**config.mk**
```make
export PLATFORM = ihp-sg13g2
export DESIGN_NAME = fetch_stage
export DESIGN_NICKNAME = d
export VERILOG_FILES = /design/src/rtl/fetch_pkg.sv /design/src/rtl/pc_reg.sv /design/src/rtl/fetch_stage.sv
export SDC_FILE = /design/constraint.sdc
export NUM_CORES = 1
export LEC_CHECK = 0
export ABC_CLOCK_PERIOD_IN_PS = 3370
export BUFFER_PORTS_ARGS = -buffer_cell sg13g2_buf_2
export CORE_ASPECT_RATIO = 1.2
export CORE_MARGIN = 20
export CORE_UTILIZATION = 45
export CTS_BUF_LIST = sg13g2_buf_4 sg13g2_buf_8 sg13g2_buf_16
export CTS_CLUSTER_SIZE = 6
export DETAILED_ROUTE_END_ITERATION = 10
export GPL_TIMING_DRIVEN = 0
export PLACE_DENSITY = 0.73
export SETUP_SLACK_MARGIN = 0.3
export SKIP_CTS_REPAIR_TIMING = 1
export SLEW_MARGIN = 20
export SYNTH_ARGS = -nofsm -noshare
export SYNTH_HDL_FRONTEND = slang
export SYNTH_HIERARCHICAL = 1
export SYNTH_SLANG_ARGS = --single-unit
```
**constraint.sdc**
```tcl
create_clock -name clk -period 3.37 [get_ports clk]
set_input_delay 0.674 -clock clk [delete_from_list [all_inputs] [get_ports clk]]
set_output_delay 0.674 -clock clk [all_outputs]
set_load 0.1 [all_outputs]
```
**src/rtl/fetch_pkg.sv**
```systemverilog
// Shared fetch-stage definitions: FSM states and the HALT opcode field.
package fetch_pkg;

  typedef enum logic [1:0] {
    ST_BOOT = 2'd0,
    ST_RUN  = 2'd1,
    ST_HALT = 2'd2
  } fetch_state_e;

  localparam int unsigned OPCODE_W = 4;
  localparam logic [OPCODE_W-1:0] OP_HALT = 4'hF;

  // Opcode occupies the top OPCODE_W bits of the instruction word.
  function automatic logic is_halt(input logic [OPCODE_W-1:0] opcode);
    return opcode == OP_HALT;
  endfunction

endpackage

```
**src/rtl/pc_reg.sv**
```systemverilog
// Program counter with load / increment / hold; async reset to RESET_PC.
module pc_reg #(
  parameter int unsigned          WIDTH    = 16,
  parameter logic [WIDTH-1:0]     RESET_PC = '0
) (
  input  logic             clk,
  input  logic             rst_n,
  input  logic             load,
  input  logic [WIDTH-1:0] load_value,
  input  logic             inc,
  output logic [WIDTH-1:0] pc
);

  always_ff @(posedge clk or negedge rst_n) begin
    if (!rst_n) begin
      pc <= RESET_PC;
    end else if (load) begin
      pc <= load_value;
    end else if (inc) begin
      pc <= pc + WIDTH'(1);
    end
  end

endmodule

```
**src/rtl/fetch_stage.sv**
```systemverilog
// Instruction fetch stage: PC sequencing, IF/ID register, HALT detection.
module fetch_stage
  import fetch_pkg::*;
#(
  parameter int unsigned      WIDTH            = 16,
  parameter int unsigned      INSTRUCTIONWIDTH = 24,
  parameter logic [WIDTH-1:0] RESET_PC         = '0
) (
  input  logic                        clk,
  input  logic                        rst_n,
  input  logic                        stall,
  input  logic                        flush,
  input  logic                        branch_taken,
  input  logic [WIDTH-1:0]            branch_target,
  output logic [WIDTH-1:0]            imem_addr,
  input  logic [INSTRUCTIONWIDTH-1:0] imem_rdata,
  output logic [INSTRUCTIONWIDTH-1:0] if_id_instr,
  output logic [WIDTH-1:0]            if_id_pc,
  output logic [WIDTH-1:0]            if_id_pc_next,
  output logic                        if_id_valid,
  output logic                        halted,
  output logic [WIDTH-1:0]            fetch_count
);

  fetch_state_e     state, state_nx;
  logic [WIDTH-1:0] pc;
  logic [WIDTH-1:0] pc_plus1;
  logic             pc_load;
  logic             pc_inc;
  logic             ifid_load;
  logic             valid_clr;
  logic             halt_op;

  pc_reg #(
    .WIDTH    (WIDTH),
    .RESET_PC (RESET_PC)
  ) u_pc_reg (
    .clk        (clk),
    .rst_n      (rst_n),
    .load       (pc_load),
    .load_value (branch_target),
    .inc        (pc_inc),
    .pc         (pc)
  );

  assign imem_addr = pc;
  assign pc_plus1  = pc + WIDTH'(1);
  assign halt_op   = is_halt(imem_rdata[INSTRUCTIONWIDTH-1 -: OPCODE_W]);
  assign halted    = (state == ST_HALT);

  // RUN priority: branch > flush > stall > normal fetch. In HALT only a
  // branch is honoured; stall merely delays dropping the HALT word's valid.
  always_comb begin
    state_nx  = state;
    pc_load   = 1'b0;
    pc_inc    = 1'b0;
    ifid_load = 1'b0;
    valid_clr = 1'b0;
    unique case (state)
      ST_BOOT: begin
        valid_clr = 1'b1;
        state_nx  = ST_RUN;
      end
      ST_RUN: begin
        if (branch_taken) begin
          pc_load   = 1'b1;
          valid_clr = 1'b1;
        end else if (flush) begin
          pc_inc    = 1'b1;
          valid_clr = 1'b1;
        end else if (!stall) begin
          ifid_load = 1'b1;
          if (halt_op) begin
            state_nx = ST_HALT;
          end else begin
            pc_inc = 1'b1;
          end
        end
      end
      ST_HALT: begin
        if (branch_taken) begin
          pc_load   = 1'b1;
          valid_clr = 1'b1;
          state_nx  = ST_RUN;
        end else if (!stall) begin
          valid_clr = 1'b1;
        end
      end
      default: state_nx = ST_BOOT;
    endcase
  end

  always_ff @(posedge clk or negedge rst_n) begin
    if (!rst_n) begin
      state         <= ST_BOOT;
      if_id_instr   <= '0;
      if_id_pc      <= '0;
      if_id_pc_next <= '0;
      if_id_valid   <= 1'b0;
      fetch_count   <= '0;
    end else begin
      state <= state_nx;
      if (ifid_load) begin
        if_id_instr   <= imem_rdata;
        if_id_pc      <= pc;
        if_id_pc_next <= pc_plus1;
        if_id_valid   <= 1'b1;
        fetch_count   <= fetch_count + WIDTH'(1);
      end else if (valid_clr) begin
        if_id_valid <= 1'b0;
      end
    end
  end

endmodule
```
Yosys cells after proc, flatten, opt, wreduce, memory -nomap -nowiden:

Index checks and enable logic that the tools add are counted.

* add/sub/neg operators: 2
* equality and inequality tests: 8
* muxes and demuxes: 25
* reduce and logical (&&, ||, !) cells: 5

Operator list (count)
* $add 16x1->16 const B: 2
* $mux 16: 2
* $mux 1: 16
* $mux 2: 5
* $ne 2x2->1 const B: 5
* $pmux 2 s3: 1
* $reduce_and 5->1: 1
* $eq 4x4->1 const B: 1
* $reduce_bool 2->1: 2
* $pmux 1 s3: 1
* $eq 2x1->1 const B: 1
* $eq 2x2->1 const B: 1
* $logic_not 2->1: 1
* $reduce_or 2->1: 1

* register bits: 91
* input bits: 45
* output and inout bits: 90
* word-level logic and storage cells: 47

Longest topological paths before layout:

Gate-level depths: netlist of the first run.

* depth after elaboration: 8
* depth in mapped cells: 9
* mapped depth without buffers: 8

Hierarchy:

Netlist of the first run, hierarchy kept.

By module, submodules not included
* fetch_stage: times used 1, cells an instance 262, area each 5842.4 sq um, seq. area each 3674.2 sq um
* pc_reg: times used 1, cells an instance 95, area each 1580.3 sq um, seq. area each 783.8 sq um

Worst setup path before layout of the first run:

Ideal clock, no wire load.

* path type: input to register
* from: input imem_rdata[23]
* to: register u_pc_reg.pc[15]
* library setup time: 0.120 ns
* data arrival time: 1.815 ns
* data required time: 3.250 ns
* setup slack: 1.435 ns
* stages on the path: 9
* buffers on the path: 1
* path through: and4_1 nor2_1 nor2_1 nor3_1 nand4_1 buf_4 or4_1 or4_1 nand3_1

* cells in the longest elaborated chain, start to end: 7

Ends and longest elaborated chain
* from (decl): line fetch_stage.sv:16 `input logic [INSTRUCTIONWIDTH-1:0] imem_rdata,`
* $eq 4x4->1: line fetch_pkg.sv:15 `return opcode == OP_HALT;`
* $mux 1: line fetch_stage.sv:73 `if (halt_op) begin`
* $mux 1: line fetch_stage.sv:71 `end else if (!stall) begin`
* $mux 1: line fetch_stage.sv:68 `end else if (flush) begin`
* $mux 1: line fetch_stage.sv:65 `if (branch_taken) begin`
* $mux 1: line fetch_stage.sv:59 `unique case (state)`
* named net pc_inc: line fetch_stage.sv:29 `logic pc_inc;`
* $reduce_bool 2->1 (no line)
* to (signal assigned): line pc_reg.sv:18 `pc <= load_value;`
* to (signal assigned): line pc_reg.sv:20 `pc <= pc + WIDTH'(1);`
* to (decl): line pc_reg.sv:11 `output logic [WIDTH-1:0] pc`

The timed path passes the listed nets, and every way through them passes these cells.
A chain may end at the register's enable or synchronous reset.

Worst setup path in the final report of the first run:

* from: input imem_rdata[20]
* to: register u_pc_reg.pc[15]

The elaborated chain is that of the path after synthesis.

==> results of run 1 <==
-- cell families (layout without fill, tap and decap cells) --
| logic type | count (synthesis) | after routing | synth area share |
|---|---|---|---|
| multiplexers | 38 | 38 | 0.0929 |
| AND/OR/NAND/NOR | 115 | 115 | 0.140 |
| AO/OA/AOI/OAI | 41 | 41 | 0.0511 |
| buffers and inverters | 26 | 219 | 0.0259 |
| XOR/XNOR | 46 | 46 | 0.0900 |
| flip-flops | 91 | 91 | 0.601 |
-- through the flow --
step / utilization / hold WS [ns]
finish: 0.610 / 0.281
global route: 0.610 / 0.299
CTS: 0.610 / 0.285
detailed placement: 0.561 / 0.275
global placement: 0.544 / 0.269
floorplan: - / 0.277
-- worst max-delay path, stage by stage --
cell	delay [ns]
buf_2	0.06
and4_1	0.12
nor2_1	0.07
nor2_1	0.04
nor3_1	0.36
nand4_1	0.19
buf_4	0.13
or4_1	0.26
or4_1	0.20
nand3_1	0.04
-- worst max path at each step --
stage | depth (start not counted) | end | slack (ns)
final | 10 | u_pc_reg/pc[15] | 1.55
after global routing | 10 | u_pc_reg/pc[15] | 1.44
after floorplan | 9 | u_pc_reg/pc[15] | 1.44
after global placement | 10 | u_pc_reg/pc[15] | 1.14
after CTS | 2 | imem_addr[1] | 1.54
after detailed placement | 10 | u_pc_reg/pc[15] | 1.09
-- power groups by stage --
stage | Clock, mW | Combinational, mW | Sequential [mW]
floorplan | 0 | 0.139 | 2.42
global placement | 0 | 0.990 | 1.80
detailed placement | 0 | 1.02 | 1.79
CTS | 1.07 | 1.03 | 1.77
global route | 1.11 | 1.06 | 1.79
finish | 1.05 | 1.02 | 1.77
-- synth_stat cells, types with 3 or more instances --
library cell / count
nand4_1: 14
buf_1: 10
nor2_1: 9
buf_2: 4
inv_1: 10
dfrbpq_1: 91
nor3_1: 7
nor4_1: 9
nand3_1: 14
xor2_1: 13
o21ai_1: 37
nand2_1: 46
and2_1: 3
mux2_1: 38
xnor2_1: 33
-- area by class of cell --
cell class	instances	area, µm²
buffer	16	138
clock inverter	5	27.2
inverter	10	54.4
timing repair buffer	171	1480
sequential	91	4460
multi-input combinational	240	2770
clock buffer	17	740
fill	807	6200
-- layer usage --
metal / GRT usage / vias to the layer above / wire (µm)
Metal3: 0.125 / 73 / 7540
Metal5: 0 / - / 0
Metal1: - / 1696 / -
Metal2: 0.195 / 1544 / 8700
Metal4: 0.00172 / 0 / 368
-- placed cells by master, fill, tap and decap left out, types with 3 or more instances in the layout --
cell | synthesis | final
mux2_1 | 38 | 38
nor3_1 | 7 | 7
buf_1 | 10 | 47
xnor2_1 | 33 | 33
dfrbpq_1 | 91 | 91
buf_16 | 0 | 16
nand4_1 | 14 | 14
and2_1 | 3 | 3
buf_2 | 4 | 138
nor2_1 | 9 | 9
xor2_1 | 13 | 13
nand3_1 | 14 | 14
o21ai_1 | 37 | 37
nand2_1 | 46 | 46
buf_4 | 2 | 3
nor4_1 | 9 | 9
inv_1 | 10 | 15
==> metrics.md, run 1 <==
| Metric | Value |
|---|---|
| Result of the run | `complete, but fails checks` |
| Failing checks | `max-fanout violations` |
| Number of antenna violations at the first check in global routing | `0` |
| I/O Buffers | `134` |
| Clock network power share | `0.274` |
| Post-Layout Inst Area | `9670 µm²` |
| Ant. Diodes | `0` |
| DIE WIDTH | `157 µm` |
| Number of max-fanout violations in the final report | `1` |
| Count of TritonRoute iterations in the first routing pass | `4` |
| Count of inserted tapcells | `0` |
| Clock tree from TritonCTS | `done` |
| DR vias/cell | `6.02` |
| Number of warnings printed during yosys synthesis | `4` |
| H-tree levels | `4` |
| Largest cells by area after synthesis | `dfrbpq_1, mux2_1, xnor2_1` |
| Maximum fanout count along the critical path | `8` |
| Overall die area | `28400 µm²` |
| Worst slew margin | `0.828` |
| Total leakage power | `458 nW` |
| Clock Pin Slew Worst Setup and Hold Paths | `0.04 ns` |
| Proportion of layout cells with a drive suffix above 1 | `0.289` |
| Final weighted congestion in routability-driven placement | `0.550` |
| Type of the tightest min-delay check | `reg2reg` |
| Fin crit share | `0.539` |
| Via count of the first global-routing pass | `3469` |
| Internal reg-to-reg setup slack | `1.65 ns` |
| Worst r2r path cells | `7` |
| Number of register bits inferred by synthesis | `91` |
| Count of placed standard cells including taps | `528` |
| Setup Total Neg Slack | `0 ns` |
| Sw frac | `0.316` |
| Combinational power share | `0.265` |
| Standard cell area after detailed placement | `8910 µm²` |
| Slew of the pin with the lowest slew margin | `0.431 ns` |
| Power per cell area | `398 nW/µm²` |
| Effective utilization at floorplan | `0.468` |
| Arrival time at the worst endpoint | `2.15 ns` |
| Share of the yosys chip area belonging to registers | `0.601` |
| Reg-to-reg critical path endpoint | `u_pc_reg/pc[15]` |
| Total Routed Length | `16600 µm` |
| Internal power | `2.63 mW` |
| Minimum clock period after layout | `1.82 ns` |
| Total Routing Usage GR | `0.0788` |
| Root cell of the clock tree | `buf_4` |
| Later-pin clock latency in the skew report | `0.46 ns` |
| Final number of setup-violating endpoints | `0` |
| Core box area | `15900 µm²` |
| Clock sink total | `91` |
| R2R Path Start | `state[1]` |
| Max-slew violation count | `0` |
| Overflow after GRT | `0` |
| Setup crit start | `imem_rdata[20]` |
| Final critical-path setup slack | `1.55 ns` |
| Setup WS pre-CTS | `1.09 ns` |
| Max-cap violation count | `0` |
| Top flip-flop cell by instance count after synthesis | `dfrbpq_1` |
| Total vias in the final route | `3313` |
| Area fraction of the dominant cell type after synthesis | `0.601` |
| Sink of the worst hold path | `if_id_pc[4]` |
| Std-Cell Rows | `36` |
| Maximum count of clock buffers along a single path | `2` |
| Total nets after synthesis | `402` |
| Critical Path RT | `3.71 ns` |
| Cell variety after synth | `27` |
| Global-route wire length before repair | `24700 µm` |
| Area Overhead vs Synth | `30.3%` |
| Startpoint types | `input port` |
| Dominant cell type by area after synthesis | `dfrbpq_1` |
| Final-report hold violation count | `0` |
| Most flops, register | `if_id_instr` |
| DIE HEIGHT | `181 µm` |
| Cell depth of the worst min-delay path | `2` |
| Crit end category | `register` |
| Maximum resistive drop on vdd | `5.73 mV` |
| Final ANT Viol Nets | `0` |
| Num ports | `135` |
| Estimated wirelength of the detail-placed design | `13500 µm` |
| Share of total power in sequential cells | `0.461` |
| Gate count of the mapped netlist | `357` |
| Total Power | `3.85 mW` |
| Detail-routed net length per standard cell | `30.2 µm` |
| RSZ-0062 raised after global routing | `false` |
| Total CTS buffers | `17` |
| DRC violation total after the first TritonRoute iteration | `114` |
| Post-synthesis area per instance | `20.8 µm²` |
| Post-route clock skew | `0.00654 ns` |
| Total Nets Final | `592` |
| Post-Layout Cell Count | `550` |
| Netlist Area Pre-Place | `7420 µm²` |
| Max Clk Rate | `550 MHz` |
| DRC viols | `0` |
| Worst setup path class | `in2reg` |
| Worst Hold Launch | `if_id_pc[4]` |
| Number of flip-flops under the largest register name | `24` |
| Maximum number of pins on one net before global-route repair | `17` |
| Power spent charging and discharging nets | `1.22 mW` |
Note: power is estimated with default switching activity, not from simulation.
==> run 2: changes to the inputs <==
--- a/config.mk
+++ b/config.mk
@@ -5,7 +5,7 @@
 export SDC_FILE = /design/constraint.sdc
 export NUM_CORES = 1
 export LEC_CHECK = 0
-export ABC_CLOCK_PERIOD_IN_PS = 3370
+export ABC_CLOCK_PERIOD_IN_PS = 1650
 export BUFFER_PORTS_ARGS = -buffer_cell sg13g2_buf_2
 export CORE_ASPECT_RATIO = 1.2
 export CORE_MARGIN = 20
@@ -14,7 +14,7 @@
 export CTS_CLUSTER_SIZE = 6
 export DETAILED_ROUTE_END_ITERATION = 10
 export GPL_TIMING_DRIVEN = 0
-export PLACE_DENSITY = 0.73
+export PLACE_DENSITY = 0.76
 export SETUP_SLACK_MARGIN = 0.3
 export SKIP_CTS_REPAIR_TIMING = 1
 export SLEW_MARGIN = 20
==> constraint.sdc (replaced) <==
create_clock -name clk -period 1.65 [get_ports clk]
set_input_delay 0.33 -clock clk [delete_from_list [all_inputs] [get_ports clk]]
set_output_delay 0.33 -clock clk [all_outputs]
set_load 0.1 [all_outputs]
==> run 2 against run 1 <==
  * Global-route usage up 0.23 points
  * Count of clock-buffer cells in the layout unchanged
  * Design area up 4.8%
  * Via count up 1.9%
  * Die area unchanged
  * Non-clock buffer count up 12
  * Core utilization up 2.9 points
  * Clock skew down 0.0012 ns
  * The flow still finishes with violations (max-fanout violations)
  * Sequential power up 110%
  * Worst setup slack worse by 1.3 ns
==> metrics.md, run 2 (same netlist as run 1, synthesis figures left out) <==
| Metric | Value |
|---|---|
| Later-pin clock latency in the skew report | `0.46 ns` |
| Total leakage power | `442 nW` |
| DRC viols | `0` |
| Worst setup path class | `reg2out` |
| Count of TritonRoute iterations in the first routing pass | `4` |
| DIE WIDTH | `157 µm` |
| Final-report hold violation count | `0` |
| Power per cell area | `788 nW/µm²` |
| RSZ-0062 raised after global routing | `true` |
| Max-slew violation count | `0` |
| Total Routed Length | `17400 µm` |
| Post-Layout Cell Count | `572` |
| Maximum fanout count along the critical path | `4` |
| DIE HEIGHT | `181 µm` |
| Num ports | `135` |
| Estimated wirelength of the detail-placed design | `13400 µm` |
| Maximum count of clock buffers along a single path | `2` |
| Critical Path RT | `1.32 ns` |
| Result of the run | `complete, but fails checks` |
| Number of flip-flops under the largest register name | `24` |
| Count of placed standard cells including taps | `528` |
| Fin crit share | `0.834` |
| Post-route clock skew | `0.00532 ns` |
| Startpoint types | `register` |
| H-tree levels | `4` |
| Overall die area | `28400 µm²` |
| Total CTS buffers | `17` |
| Crit end category | `output pin` |
| Overflow after GRT | `0` |
| Final number of setup-violating endpoints | `0` |
| Setup WS pre-CTS | `-0.111 ns` |
| R2R Path Start | `state[1]` |
| Number of max-fanout violations in the final report | `1` |
| Reg-to-reg critical path endpoint | `u_pc_reg/pc[13]` |
| Worst Hold Launch | `branch_target[4]` |
| Max-cap violation count | `0` |
| Failing checks | `max-fanout violations` |
| Leading cell type in the layout, fill and taps excluded | `buf_2` |
| Commonest non-fill, non-tap cells in the layout | `buf_2, dfrbpq_1, nand2_1` |
| Final ANT Viol Nets | `0` |
| Proportion of layout cells with a drive suffix above 1 | `0.348` |
| Final critical-path setup slack | `0.274 ns` |
| Internal reg-to-reg setup slack | `0.29 ns` |
| Routed length on Metal2 | `9220 µm` |
| Core box area | `15900 µm²` |
| Maximum number of pins on one net before global-route repair | `17` |
| Root cell of the clock tree | `buf_4` |
| Ant. Diodes | `0` |
| Type of the tightest min-delay check | `in2reg` |
| Arrival time at the worst endpoint | `1.05 ns` |
| Final weighted congestion in routability-driven placement | `0.554` |
| Via count of the first global-routing pass | `3504` |
| Most flops, register | `if_id_instr` |
| Worst slew margin | `0.838` |
| Clock tree from TritonCTS | `done` |
| Global-route wire length before repair | `25300 µm` |
| Worst r2r path cells | `8` |
| Total vias in the final route | `3377` |
| DR vias/cell | `5.90` |
| Std-Cell Rows | `36` |
| Count of fill cells added during filler insertion | `761` |
| Sink of the worst hold path | `u_pc_reg/pc[4]` |
| Clock sink total | `91` |
| Area Overhead vs Synth | `36.6%` |
| Metal3 wire len | `7730 µm` |
| Number of antenna violations at the first check in global routing | `0` |
| Maximum resistive drop on vdd | `8.00 mV` |
| DRC violation total after the first TritonRoute iteration | `161` |
| Detail-routed net length per standard cell | `30.3 µm` |
| Cell depth of the worst min-delay path | `3` |
| Count of inserted tapcells | `0` |
| Effective utilization at floorplan | `0.468` |
| Slew of the pin with the lowest slew margin | `0.405 ns` |
| Total Routing Usage GR | `0.0811` |
| Minimum clock period after layout | `1.38 ns` |
| I/O Buffers | `134` |
| Total Nets Final | `604` |
| Clock Pin Slew Worst Setup and Hold Paths | `0.04 ns` |
| Max Clk Rate | `727 MHz` |
| Routed wl Metal4 | `401 µm` |
[run 2: cell count changes in the layout (fill, tap and decap cells not counted), sizes merged]
cell	previous run	this run
buf	204	216
inv	15	25
[run 2: worst max-delay path by stage]
stage,start,depth (start not counted),endpoint
2_1_floorplan,imem_rdata[23],9,u_pc_reg/pc[15]
3_3_place_gp,imem_rdata[23],10,u_pc_reg/pc[15]
3_5_place_dp,imem_rdata[23],10,u_pc_reg/pc[15]
4_1_cts,u_pc_reg/pc[1],7,if_id_pc_next[14]
5_1_grt,state[1],8,u_pc_reg/pc[13]
6_report,state[0],4,halted
[run 2: stage by stage]
step / utilization / TNS (ns) / cell area, µm² / total power [mW] / hold slack [ns]
final: 0.639 / 0 / 10100 / 7.99 / 0.0400
after detailed placement: 0.563 / -0.623 / 8940 / 5.76 / 0.273
after global placement: 0.546 / -1.99 / 8670 / 5.71 / 0.271
after global routing: 0.639 / 0 / 10100 / 8.23 / 0.0149
after CTS: 0.615 / 0 / 9760 / 7.98 / 0.0179
after floorplan: - / 0 / 7450 / 5.24 / 0.277
[run 2: layout make-up]
class / count / area [µm²] / share of cell area
plain buffers: 16 / 138 / 0.0136
clock buffers: 17 / 740 / 0.0730
clock inverters: 15 / 81.6 / 0.00805
inverters: 10 / 54.4 / 0.00537
multi-input cells: 240 / 2860 / 0.282
flip-flops and latches: 91 / 4480 / 0.442
repair buffers: 183 / 1790 / 0.176
[run 2: where the power goes]
part	total [mW]	internal [mW]	switching, mW
Clock	2.21	1.51	0.699
Sequential	3.65	3.47	0.183
Combinational	2.13	0.480	1.65
[run 2: critical path: stages (launching register included)]
cell and delay, ns:
dfrbpq_1 0.20, inv_1 0.07, nand2_1 0.10, inv_1 0.09
buf_8 0.12
[run 2: routing by layer]
layer   vias to the layer above  share of wire  track usage
Metal1                     1734              -            -
Metal4                        0          0.023      0.00172
Metal3                       68           0.45        0.127
Metal5                        -              0            0
Metal2                     1575           0.53        0.202
